### src/rtl/imem_loader_if.sv
// Byte-stream input and instruction-memory write bus of the boot loader.
// The slave side is the loader itself. The master side drives the byte
// stream and observes the memory writes and the run/error status.
interface imem_loader_if;
  logic        in_valid;
  logic        in_ready;
  logic [7:0]  in_data;
  logic        wr_en;
  logic [31:0] wr_addr;
  logic [31:0] wr_data;
  logic [15:0] words_loaded;
  logic        cpu_run;
  logic        error;

  modport slave (
    input  in_valid,
    input  in_data,
    output in_ready,
    output wr_en,
    output wr_addr,
    output wr_data,
    output words_loaded,
    output cpu_run,
    output error
  );

  modport master (
    output in_valid,
    output in_data,
    input  in_ready,
    input  wr_en,
    input  wr_addr,
    input  wr_data,
    input  words_loaded,
    input  cpu_run,
    input  error
  );
endinterface

### src/rtl/imem_loader.sv
// Boot-time instruction memory loader.
// Frame format: CNT_HI, CNT_LO, 4*N payload bytes, checksum byte.
// Payload bytes are packed big-endian into 32-bit words. Each word is written
// starting at BASE_ADDR. The checksum is the 8-bit wrapping sum of the payload
// bytes. A good frame raises cpu_run. An oversize count or a bad checksum
// raises error. Both flags are sticky until reset.
module imem_loader #(
  parameter logic [31:0] BASE_ADDR = 32'h0040_0000,
  parameter int unsigned DEPTH     = 1024
) (
  input  logic         clock,
  input  logic         reset_n,
  imem_loader_if.slave bus
);

  // The word count is 16 bits wide, so a 17-bit compare covers every legal DEPTH.
  localparam logic [16:0] DEPTH_W = 17'(DEPTH);

  typedef enum logic [2:0] {
    S_CNT_HI,
    S_CNT_LO,
    S_DATA,
    S_CHECK,
    S_DONE,
    S_ERROR
  } state_t;

  // Wrapping 8-bit accumulation of a payload byte into the running checksum.
  function automatic logic [7:0] sum_add(input logic [7:0] acc, input logic [7:0] b);
    logic [8:0] full;
    full = {1'b0, acc} + {1'b0, b};
    return full[7:0];
  endfunction

  // Big-endian packing: the earliest byte ends up in bits [31:24].
  function automatic logic [31:0] pack_byte(input logic [31:0] word, input logic [7:0] b);
    return {word[23:0], b};
  endfunction

  // Byte address of word index idx relative to BASE_ADDR.
  function automatic logic [31:0] word_addr(input logic [15:0] idx);
    return BASE_ADDR + {14'd0, idx, 2'b00};
  endfunction

  state_t      state_q;
  logic [7:0]  cnt_hi_q;
  logic [15:0] count_q;
  logic [1:0]  byte_idx_q;
  logic [31:0] word_q;
  logic [7:0]  sum_q;
  logic        wr_en_q;
  logic [31:0] wr_addr_q;
  logic [31:0] wr_data_q;
  logic [15:0] words_loaded_q;
  logic        cpu_run_q;
  logic        error_q;

  logic        accepting;
  logic        xfer;
  logic [15:0] count_d;
  logic [31:0] word_d;
  logic [7:0]  sum_d;
  logic [15:0] words_loaded_d;

  // Ready is forced low while reset is held, so no byte is taken during reset.
  // Otherwise ready depends only on the state, so stalls cannot cause side effects.
  always_comb begin
    accepting      = (state_q == S_CNT_HI) || (state_q == S_CNT_LO) ||
                     (state_q == S_DATA)   || (state_q == S_CHECK);
    xfer           = reset_n && accepting && bus.in_valid;
    count_d        = {cnt_hi_q, bus.in_data};
    word_d         = pack_byte(word_q, bus.in_data);
    sum_d          = sum_add(sum_q, bus.in_data);
    words_loaded_d = words_loaded_q + 16'd1;
  end

  // Frame FSM with registered write strobe, address, data and status flags.
  always_ff @(posedge clock) begin
    if (!reset_n) begin
      state_q        <= S_CNT_HI;
      cnt_hi_q       <= 8'd0;
      count_q        <= 16'd0;
      byte_idx_q     <= 2'd0;
      word_q         <= 32'd0;
      sum_q          <= 8'd0;
      wr_en_q        <= 1'b0;
      wr_addr_q      <= BASE_ADDR;
      wr_data_q      <= 32'd0;
      words_loaded_q <= 16'd0;
      cpu_run_q      <= 1'b0;
      error_q        <= 1'b0;
    end else begin
      wr_en_q <= 1'b0;
      if (xfer) begin
        case (state_q)
          S_CNT_HI: begin
            cnt_hi_q <= bus.in_data;
            state_q  <= S_CNT_LO;
          end
          S_CNT_LO: begin
            count_q    <= count_d;
            byte_idx_q <= 2'd0;
            if ({1'b0, count_d} > DEPTH_W) begin
              state_q <= S_ERROR;
              error_q <= 1'b1;
            end else if (count_d == 16'd0) begin
              state_q <= S_CHECK;
            end else begin
              state_q <= S_DATA;
            end
          end
          S_DATA: begin
            sum_q      <= sum_d;
            word_q     <= word_d;
            byte_idx_q <= byte_idx_q + 2'd1;
            if (byte_idx_q == 2'd3) begin
              // The address uses the count from before this write.
              // The count then advances in the same cycle as the strobe.
              wr_en_q        <= 1'b1;
              wr_data_q      <= word_d;
              wr_addr_q      <= word_addr(words_loaded_q);
              words_loaded_q <= words_loaded_d;
              if (words_loaded_d == count_q) begin
                state_q <= S_CHECK;
              end
            end
          end
          S_CHECK: begin
            if (bus.in_data == sum_q) begin
              state_q   <= S_DONE;
              cpu_run_q <= 1'b1;
            end else begin
              state_q <= S_ERROR;
              error_q <= 1'b1;
            end
          end
          default: begin
            state_q <= state_q;
          end
        endcase
      end
    end
  end

  assign bus.in_ready     = reset_n && accepting;
  assign bus.wr_en        = wr_en_q;
  assign bus.wr_addr      = wr_addr_q;
  assign bus.wr_data      = wr_data_q;
  assign bus.words_loaded = words_loaded_q;
  assign bus.cpu_run      = cpu_run_q;
  assign bus.error        = error_q;

endmodule

### src/flat_wrapper.sv
// flat-port wrapper written by rule: the top's interface ports become plain ports
module imem_loader_flat 
#(
  parameter logic [31:0] BASE_ADDR = 32'h0040_0000,
  parameter int unsigned DEPTH     = 1024
)
  (clock, reset_n, bus_in_valid, bus_in_data, bus_in_ready, bus_wr_en, bus_wr_addr, bus_wr_data, bus_words_loaded, bus_cpu_run, bus_error);
  imem_loader_if bus_i ();
  input  logic clock;
  input  logic reset_n;
  input wire logic [$bits(bus_i.in_valid)-1:0] bus_in_valid;
  input wire logic [$bits(bus_i.in_data)-1:0] bus_in_data;
  output wire logic [$bits(bus_i.in_ready)-1:0] bus_in_ready;
  output wire logic [$bits(bus_i.wr_en)-1:0] bus_wr_en;
  output wire logic [$bits(bus_i.wr_addr)-1:0] bus_wr_addr;
  output wire logic [$bits(bus_i.wr_data)-1:0] bus_wr_data;
  output wire logic [$bits(bus_i.words_loaded)-1:0] bus_words_loaded;
  output wire logic [$bits(bus_i.cpu_run)-1:0] bus_cpu_run;
  output wire logic [$bits(bus_i.error)-1:0] bus_error;
  assign bus_i.in_valid = bus_in_valid;
  assign bus_i.in_data = bus_in_data;
  assign bus_in_ready = bus_i.in_ready;
  assign bus_wr_en = bus_i.wr_en;
  assign bus_wr_addr = bus_i.wr_addr;
  assign bus_wr_data = bus_i.wr_data;
  assign bus_words_loaded = bus_i.words_loaded;
  assign bus_cpu_run = bus_i.cpu_run;
  assign bus_error = bus_i.error;
  imem_loader #(.BASE_ADDR(BASE_ADDR), .DEPTH(DEPTH)) u_core (.clock(clock), .reset_n(reset_n), .bus(bus_i));
endmodule
### config.mk
export PLATFORM = ihp-sg13g2
export DESIGN_NAME = imem_loader_flat
export DESIGN_NICKNAME = d
export VERILOG_FILES = /design/src/rtl/imem_loader_if.sv /design/src/rtl/imem_loader.sv /design/src/flat_wrapper.sv
export SDC_FILE = /design/constraint.sdc
export NUM_CORES = 1
export LEC_CHECK = 0
export BUFFER_PORTS_ARGS = -buffer_cell sg13g2_buf_2
export CORE_UTILIZATION = 45
export DETAILED_ROUTE_END_ITERATION = 7
export GPL_TIMING_DRIVEN = 0
export PLACE_DENSITY = 0.69
export SETUP_SLACK_MARGIN = 0.15
export SLEW_MARGIN = 40
export SYNTH_ARGS = -nofsm -noshare
export SYNTH_HDL_FRONTEND = slang
export SYNTH_SLANG_ARGS = --single-unit
### constraint.sdc
create_clock -name clock -period 1.4 [get_ports clock]
set_input_delay 0.21 -clock clock [delete_from_list [all_inputs] [get_ports clock]]
set_output_delay 0.21 -clock clock [all_outputs]
set_load 0.01 [all_outputs]
==> results of run 1 <==
## state kept, by name (all words and copies together) (netlist names)
name                     count
u_core.bus.cpu_run           1
u_core.bus.error             1
u_core.bus.words_loaded     16
u_core.bus.wr_addr          16
u_core.bus.wr_data          32
u_core.bus.wr_en             1
u_core.byte_idx_q            2
u_core.cnt_hi_q              8
u_core.count_q              16
u_core.state_q               3
u_core.sum_q                 8
u_core.word_q               24
## repair_timing
action | in CTS | in global routing
pin swaps | 22 | 72
hold endpoints to repair | 1 | 1
hold buffers | 1 | 1
resized for setup | 71 | 210
setup buffers | 32 | 57
cloned | 0 | 0
endpoints found under the setup margin | 105 | 92
## area by class of cell
type,instances,area (µm²),area share [%]
Buffer,81,1290,7.05
Clock buffer,50,1510,8.24
Inverter,12,79.8,0.435
Multi-Input combinational cell,521,5420,29.5
Sequential cell,128,6290,34.3
Tie cell,144,1050,5.69
Timing Repair Buffer,209,2720,14.8
## final timing paths
check                           endpoint                       start  slack [ns]  cells after the start
hold / removal     u_core.bus.wr_data[0]              bus_in_data[0]        0.03                      3
hold reg to reg   u_core.bus.wr_data[25]           u_core.word_q[17]        0.29                      2
setup reg to reg       u_core.state_q[0]  u_core.bus.words_loaded[0]       -0.34                     12
setup / recovery       u_core.state_q[0]  u_core.bus.words_loaded[0]       -0.34                     12
## cell usage in the layout (no fill, tap or decap), types with 5 or more instances in the layout
cell type	Yosys	layout
nor4_2	0	5
a21oi_2	0	54
a21oi_1	106	52
buf_4	10	6
nand2b_1	17	17
tiehi	1	129
and4_1	6	6
buf_2	9	98
buf_8	9	65
xnor2_1	34	34
buf_1	52	123
dfrbpq_1	128	118
nand2_1	181	122
o21ai_1	30	30
and2_1	9	9
nor3_1	12	10
nor2_1	41	29
mux2_1	7	7
buf_16	1	46
tielo	1	15
dfrbpq_2	0	10
nor2_2	1	13
nand2_2	1	60
xor2_1	13	13
nand3_1	12	12
nand4_1	12	12
nor4_1	12	7
inv_1	10	10
or2_1	6	6
## cells by family after synthesis
kind of cell | count (synthesis)
XOR/XNOR | 47
AO/OA/AOI/OAI | 145
buffers and inverters | 93
flip-flops | 128
multiplexers | 7
AND/OR/NAND/NOR | 322
other | 2
## power breakdown
| part | internal (W) | switching, W | total [W] |
|---|---|---|---|
| Clock | 0.00339 | 0.00137 | 0.00476 |
| Sequential | 0.00502 | 0.0000231 | 0.00504 |
| Combinational | 0.000251 | 0.000292 | 0.000544 |
## metal layers
metal,vias up,share of wire (%)
Metal4,6,3.9
Metal1,3209,-
Metal3,170,42
Metal2,2787,54
Metal5,-,0.19
## worst max-delay path: cells and delay by family, from the launching register on
family | cells | cell delay [ns]
and+or+nand+nor | 4 | 0.50
AOI/OAI and AO/OA | 2 | 0.24
muxes | 2 | 0.36
DFF | 1 | 0.19
buffers and inverters | 4 | 0.32
## cell usage after synthesis
master	number
nor4_1	12
buf_2	9
buf_16	1
a22oi_1	4
a21oi_1	106
a21o_1	4
nor2_1	41
nor3_2	1
nand2b_1	17
inv_1	10
nor3_1	12
or2_1	6
nor2b_1	1
o21ai_1	30
tielo	1
nor2b_2	1
nand2_2	1
xor2_1	13
mux2_1	7
buf_1	52
or3_1	1
or4_1	2
xnor2_1	34
and4_1	6
buf_4	10
a221oi_1	1
nand2_1	181
dfrbpq_1	128
nand4_1	12
nor2_2	1
nand3b_1	2
tiehi	1
buf_8	9
nand3_1	12
and2_1	9
and3_1	4
inv_2	2
## per-stage QoR
| stage | setup WS [ns] | std cells | util (%) | total power [W] | hold slack [ns] |
|---|---|---|---|---|---|
| 4_1_cts | -0.338 | 1087 | 63.3 | 0.0102 | 0.0110 |
| 3_5_place_dp | -1.22 | 1004 | 55.0 | 0.00543 | 0.282 |
| 6_report | -0.340 | 1145 | 71.0 | 0.0103 | 0.0305 |
| 2_1_floorplan | -0.185 | 886 | - | 0.00532 | 0.273 |
| 5_1_grt | -0.460 | 1145 | 71.0 | 0.0106 | 0.0138 |
| 3_3_place_gp | -0.368 | 957 | 53.7 | 0.00540 | 0.281 |
==> impl_metrics.ini, run 1 <==
[timing]
timing.final.ws_setup_ns = -0.340
fin_crit_sh_pct = 124
drv_fanout = 1
rsz0062_at_grt = true
setup_violations = 58
slew_headroom_pct = 87.1
finalCriticalPeriod_ns = 1.74
tightest_slew_ns = 0.323
max_freq_mhz = 575
finClkSkew_ns = 0.0211
finalHoldViolations = 0
fin_setup_tns_ns = -4.21
maxSlewViolCount = 0

[floorplanning]
fp.coreArea_um2 = 25800
die_area_um2 = 39400
die_h_um = 198
taps = 0
row_count = 42
start_util_pct = 46.5
ioPinCount = 95
die_w_um = 198

[synthesis]
synth_mux_area_share_pct = 1.06
avgSynthCellArea_um2 = 16.1
yosysTopAreaCell = dfrbpq_1
synth_comb_area_leader = simple AND/OR/NAND/NOR gates
synthCells = 744
synthXorXnorAreaFrac_pct = 5.68
ys_types = 37
synth.area.top_cells = dfrbpq_1 (52%), nand2_1 (11%), a21oi_1 (8.0%), xnor2_1 (4.1%), buf_1 (3.1%)
synth_compound_area_share_pct = 11.2
seq_area_frac_synth_pct = 52.2
synth_area_um2 = 12000
synthSimpleGateAreaFrac_pct = 22.0
ys_ff_latch = 128
yosys_warnings = 1
synth_top_cell_area_share_pct = 52.2

[critical_path]
required_ns = 1.65
cp_max_fo = 5
worst-setup-path-type = flip-flop to flip-flop
crit_chain = buf_8 -> and4_1 -> buf_8 -> buf_16 -> nand3_1 -> buf_2 -> nor2_2 -> mux2_1 -> nor4_2 -> o21ai_1 -> a21oi_2 -> mux2_1
cp-start-kind = flip-flop
slowest_stage = dfrbpq_2
crit_path_max_incr_delay_ns = 0.19
cp_data_arrival_time_ns = 1.99
end_kind = flip-flop

[grt]
grt_antenna_before_repair = 0
use_metal3_pct = 14.5
grt_pass1_wl_um = 40000
groute.usage.overall_pct = 8.84
grtUsagemetal2_pct = 21.5
grt-ovfl-total = 0
gr-max-usage-layer = Metal2
grt_max_degree = 17
metal4_usage_pct = 0.0562
grt_pass1_vias = 6028

[place]
port_buffers = 71
place.gp.congestion = 0.479
place_area_um2 = 14200
dp_hpwl_um = 19200

[clocking]
clock_tree.buffer_depth = 3
htreeDepth = 5
clk_pin_slew_worst_paths_ns = 0.03
numCtsBuffers = 49
clk_latency_ns = 0.38
clock_sinks = 128
cts_tree = built
cts-root-buf = buf_8

[finish]
nNetsFinal = 1157
antenna_cells = 0
design_area_um2 = 18400
areaGrowthSynthToFinish_pct = 52.8
drive_above_1_share_pct = 31.7
fillers = 1129

[pwr]
vdd_drop_max_v = 0.0115
powerDensity_nw_per_um2 = 564
leakage_nw = 640

[routing]
wl_metal2_um = 15500
vias = 6172
via_per_inst = 5.39
dr_wl_metal3_um = 11900
dr.first_iter.drc_count = 418
drc = 2
avgRoutedWirePerCell_um = 25.0
wl_metal4_um = 1130
first_pass_iters = 8
wl_um = 28700
ant_nets = 0

[run]
drv_cap = 0

[run_status]
failed_checks = DRC, fanout limit, setup timing
outcome = finished, violations left

[worst_hold_path]
hp-class = input pin to flip-flop
Power figures use the tool's default switching activity.
==> run 2: changes to the inputs <==
--- a/config.mk
+++ b/config.mk
@@ -6,11 +6,14 @@
 export NUM_CORES = 1
 export LEC_CHECK = 0
 export BUFFER_PORTS_ARGS = -buffer_cell sg13g2_buf_2
+export CORE_MARGIN = 20
 export CORE_UTILIZATION = 45
+export CTS_BUF_LIST = sg13g2_buf_8
 export DETAILED_ROUTE_END_ITERATION = 7
 export GPL_TIMING_DRIVEN = 0
 export PLACE_DENSITY = 0.69
 export SETUP_SLACK_MARGIN = 0.15
+export SKIP_LAST_GASP = 1
 export SLEW_MARGIN = 40
 export SYNTH_ARGS = -nofsm -noshare
 export SYNTH_HDL_FRONTEND = slang
==> run 2 against run 1 <==
Net effect:
- the run ends with fanout limit, setup timing unresolved
- sequential power barely moved
- critical endpoint unchanged
- fmax fell by 0.52%
- total power fell by 11%
- wire length fell by 7.1%
- largest power group unchanged
- setup slack got worse by 0.0090 ns
- global-route usage fell by 0.72 points
- non-clock buffer count fell by 33
==> impl_metrics.ini, run 2 (synthesis results as in run 1) <==
[floorplanning]
die_h_um = 203
taps = 0
fp.coreArea_um2 = 25900
die_area_um2 = 41400
ioPinCount = 95
die_w_um = 203
start_util_pct = 46.4
row_count = 42

[critical_path]
cp-start-kind = flip-flop
worst-setup-path-type = flip-flop to flip-flop
required_ns = 1.58
cp_data_arrival_time_ns = 1.93
critPathTopFamily = simple AND/OR/NAND/NOR gates
end_kind = flip-flop
slowest_stage = dfrbpq_2
crit_path_max_incr_delay_ns = 0.20
crit_chain = buf_8 -> and4_1 -> buf_8 -> buf_16 -> nand3_1 -> buf_2 -> nor2_2 -> buf_2 -> and4_1 -> nor4_2 -> o21ai_1 -> a21oi_2 -> mux2_1
crit_start = u_core.bus.words_loaded[0]
critPathBufInv = 5
rr_startpoint = u_core.bus.words_loaded[0]
cp_max_fo = 5

[clocking]
numCtsBuffers = 49
clock_tree.buffer_depth = 3
clk_pin_slew_worst_paths_ns = 0.03
clk_latency_ns = 0.30
cts_tree = built
cts-root-buf = buf_8
htreeDepth = 5
clock_sinks = 128
hold_buffers = 0

[finish]
nNetsFinal = 1124
final_common_cell = nand2_1
final_cell_mix = nand2_1 (131), tiehi (129), dfrbpq_1 (119)
largest_register_ffs = 32
antenna_cells = 0
fillers = 1234
design_area_um2 = 17200
drive_above_1_share_pct = 29.0
areaGrowthSynthToFinish_pct = 43.5

[pwr]
p_total_w = 0.00925
vdd_drop_max_v = 0.00548
leakage_nw = 682
powerDensity_nw_per_um2 = 536

[grt]
grt-ovfl-total = 0
grt_max_degree = 17
groute.usage.overall_pct = 8.12
grt_pass1_vias = 5853
grt_antenna_before_repair = 0
grt_pass1_wl_um = 38700

[routing]
wl_metal4_um = 594
dr.first_iter.drc_count = 233
dr_wl_metal3_um = 11500
vias = 5835
wl_um = 26600
wl_metal2_um = 14500
via_per_inst = 5.25
ant_nets = 0
first_pass_iters = 4
drc = 0
avgRoutedWirePerCell_um = 23.9

[place]
place_area_um2 = 14200
place.gp.congestion = 0.508
port_buffers = 71
dp_hpwl_um = 19200
pre_cts_ws_ns = -1.18

[timing]
max_freq_mhz = 572
finalHoldViolations = 0
setup_violations = 13
finalCriticalPeriod_ns = 1.75
drv_fanout = 1
rsz0062_at_grt = true
holdWs_ns = 0.0634
maxSlewViolCount = 0
fin_setup_tns_ns = -0.875
fin_crit_sh_pct = 125
finClkSkew_ns = 0.00790
timing.final.ws_setup_ns = -0.349
tightest_slew_ns = 0.290
slew_headroom_pct = 88.5

[run_status]
failed_checks = fanout limit, setup timing
outcome = finished, violations left

[worst_hold_path]
hold_start = reset_n
hp-class = input pin to flip-flop

[run]
drv_cap = 0
[run 2: power by group]
part	internal (W)	switching, W
Sequential	0.00502	0.0000254
Clock	0.00255	0.00120
Combinational	0.000190	0.000262
Total	0.00776	0.00149
[run 2: metrics by stage]
step	util, %	std cells
after floorplan	-	886
final	66.5	1112
after global routing	66.5	1112
after CTS	60.2	1069
after global placement	53.5	957
after detailed placement	54.8	1004
[run 2: repair_timing]
item	CTS	global route
resized for setup	27	200
gates cloned	0	0
pin swaps	5	53
setup buffers	15	43
endpoints found under the setup margin	105	110
[run 2: path summary, 6_finish.rpt]
check | depth (start not counted) | slack [ns] | endpoint
worst max-delay path | 13 | -0.35 | u_core.state_q[0]
worst min-delay path | 2 | 0.06 | u_core.word_q[7]
worst max register to register | 13 | -0.35 | u_core.state_q[0]
worst min register to register | 2 | 0.29 | u_core.bus.wr_data[25]
[run 2: area by class of cell]
| type | instances | area (µm²) | area share (%) |
|---|---|---|---|
| Clock inverter | 1 | 5.44 | 0.0316 |
| Tie cell | 144 | 1050 | 6.06 |
| Timing Repair Buffer | 176 | 2140 | 12.4 |
| Sequential cell | 128 | 6290 | 36.5 |
| Clock buffer | 49 | 1160 | 6.71 |
| Multi-Input combinational cell | 521 | 5290 | 30.7 |
| Buffer | 81 | 1230 | 7.12 |
| Inverter | 12 | 79.8 | 0.463 |
[run 2: metal layers]
metal | part of all wire [%] | GRT usage (%) | vias up
Metal5 | 0 | 0 | -
Metal4 | 2.2 | 0.414 | 0
Metal3 | 43 | 13.2 | 105
Metal2 | 55 | 19.6 | 2580
Metal1 | - | - | 3150
==> run 3: changes to the inputs <==
--- a/config.mk
+++ b/config.mk
@@ -11,7 +11,7 @@
 export CTS_BUF_LIST = sg13g2_buf_8
 export DETAILED_ROUTE_END_ITERATION = 7
 export GPL_TIMING_DRIVEN = 0
-export PLACE_DENSITY = 0.69
+export PLACE_DENSITY = 0.72
 export SETUP_SLACK_MARGIN = 0.15
 export SKIP_LAST_GASP = 1
 export SLEW_MARGIN = 40
==> run 3 against run 2 <==
Net effect:
- the run still ends with fanout limit, setup timing unresolved
- sequential power about the same
- first-iteration DRC count up 94%
- clock skew up 0.00089 ns
- setup slack worse by 0.089 ns
- critical path depth down 2
- via count up 13%
- die area unchanged
- combinational power up 38%
- register-to-register slack worse by 0.09 ns
- total power up 2.7%
- sequential share of layout area down 3.4 points
- critical endpoint unchanged
- largest cell class unchanged
- highest routed layer is now Metal5
==> impl_metrics.ini, run 3 (synthesis results as in run 1) <==
[pwr]
vdd_drop_max_v = 0.0162
powerDensity_nw_per_um2 = 499
leakage_nw = 629

[floorplanning]
die_area_um2 = 41400
row_count = 42
ioPinCount = 95
taps = 0
fp.coreArea_um2 = 25900
die_w_um = 203
die_h_um = 203
start_util_pct = 46.4

[finish]
drive_above_1_share_pct = 38.6
nNetsFinal = 1172
antenna_cells = 0
areaGrowthSynthToFinish_pct = 58.4
largest_register_ffs = 32
final_cell_mix = tiehi (129), dfrbpq_1 (119), buf_1 (117)
final_common_cell = tiehi
layoutNonFillerInstCount = 1162

[place]
placed_cells = 1004
dp_hpwl_um = 19400
port_buffers = 71
place.gp.congestion = 0.510

[clocking]
clk_pin_slew_worst_paths_ns = 0.03
clock_sinks = 128
cts_tree = built
htreeDepth = 5
clock_tree.buffer_depth = 3
numCtsBuffers = 49
hold_buffers = 0
cts-root-buf = buf_8
clk_latency_ns = 0.31

[routing]
dr.first_iter.drc_count = 451
via_per_inst = 5.68
first_pass_iters = 5
vias = 6595
wl_um = 31900
drc = 0
avgRoutedWirePerCell_um = 27.5
ant_nets = 0

[timing]
maxSlewViolCount = 0
max_freq_mhz = 544
finClkSkew_ns = 0.00879
setup_violations = 114
finalHoldViolations = 0
fin_crit_sh_pct = 131
drv_fanout = 1
timing.final.ws_setup_ns = -0.439
fin_setup_tns_ns = -11.24
slew_headroom_pct = 87.3
rsz0062_at_grt = true
tightest_slew_ns = 0.318
finalCriticalPeriod_ns = 1.84

[critical_path]
cp_max_fo = 5
end_kind = flip-flop
required_ns = 1.58
worst-setup-path-type = flip-flop to flip-flop
cp_data_arrival_time_ns = 2.02
cp-start-kind = flip-flop

[grt]
groute.usage.overall_pct = 8.94
grt_max_degree = 17
grt_antenna_before_repair = 0
grt_pass1_wl_um = 42900
grt_pass1_vias = 6270
grt-ovfl-total = 0

[run_status]
outcome = finished, violations left
failed_checks = fanout limit, setup timing

[worst_hold_path]
hp-class = input pin to flip-flop

[run]
drv_cap = 0
## run 3: changes by cell type in the layout (fill, tap and decap cells not counted), sizes merged
cell / previous run / this run
buf: 306 / 354
inv: 13 / 15
## run 3: path summary, 6_finish.rpt
kind / from / end / slack [ns] / cells past startpoint
worst min register to register: u_core.bus.wr_addr[13] / u_core.bus.wr_addr[13] / 0.30 / 2
worst max register to register: u_core.bus.words_loaded[0] / u_core.state_q[0] / -0.44 / 11
worst min-delay path: reset_n / u_core.word_q[7] / 0.06 / 2
worst max-delay path: u_core.bus.words_loaded[0] / u_core.state_q[0] / -0.44 / 11
## run 3: worst max-delay path: stages (launching register included)
cell and delay (ns):
dfrbpq_2 0.19, buf_8 0.07, and4_1 0.17, buf_8 0.08, buf_16 0.06, nand3_1 0.18, nor3_1 0.20, or2_1 0.13
nand4_1 0.12, nor4_2 0.25, a21oi_2 0.12, mux2_1 0.15
## run 3: power by group
group / switching [W] / total (W) / internal (W)
sequential: 0.0000252 / 0.00504 / 0.00501
clock: 0.00127 / 0.00383 / 0.00256
combinational: 0.000325 / 0.000626 / 0.000301
## run 3: through the flow
stage / setup WS, ns / utilization [%] / power (W) / area, µm² / hold WS, ns
3_3_place_gp: -0.373 / 53.5 / 0.00540 / 13900 / 0.273
6_report: -0.439 / 73.5 / 0.00950 / 19000 / 0.0635
4_1_cts: -0.316 / 66.5 / 0.00929 / 17200 / 0.0428
3_5_place_dp: -1.23 / 54.8 / 0.00543 / 14200 / 0.284
5_1_grt: -0.556 / 73.5 / 0.00973 / 19000 / 0.0356
2_1_floorplan: -0.185 / - / 0.00532 / 13200 / 0.273
## run 3: timing repair
| item | 4_1_cts | 5_1_grt |
|---|---|---|
| setup buffers | 61 | 45 |
| pin swaps | 59 | 103 |
| resized for setup | 201 | 199 |
| setup endpoints to repair | 108 | 126 |
## run 3: metal layers
layer	up-vias	GRT usage, %	wire length (µm)
Metal1	3254	-	-
Metal2	3073	22.8	17200
Metal3	264	13.8	12800
Metal4	4	0.223	1820
Metal5	-	0	7
## run 3: cell type report
type                    count  area, µm²
plain buffers              81       1460
clock buffers              49       1160
clock inverters             3       16.3
fillers                  1016       6880
inverters                  12       79.8
multi-input cells         521       5700
flip-flops and latches    128       6290
tie cells                 144       1050
repair buffers            224       3280
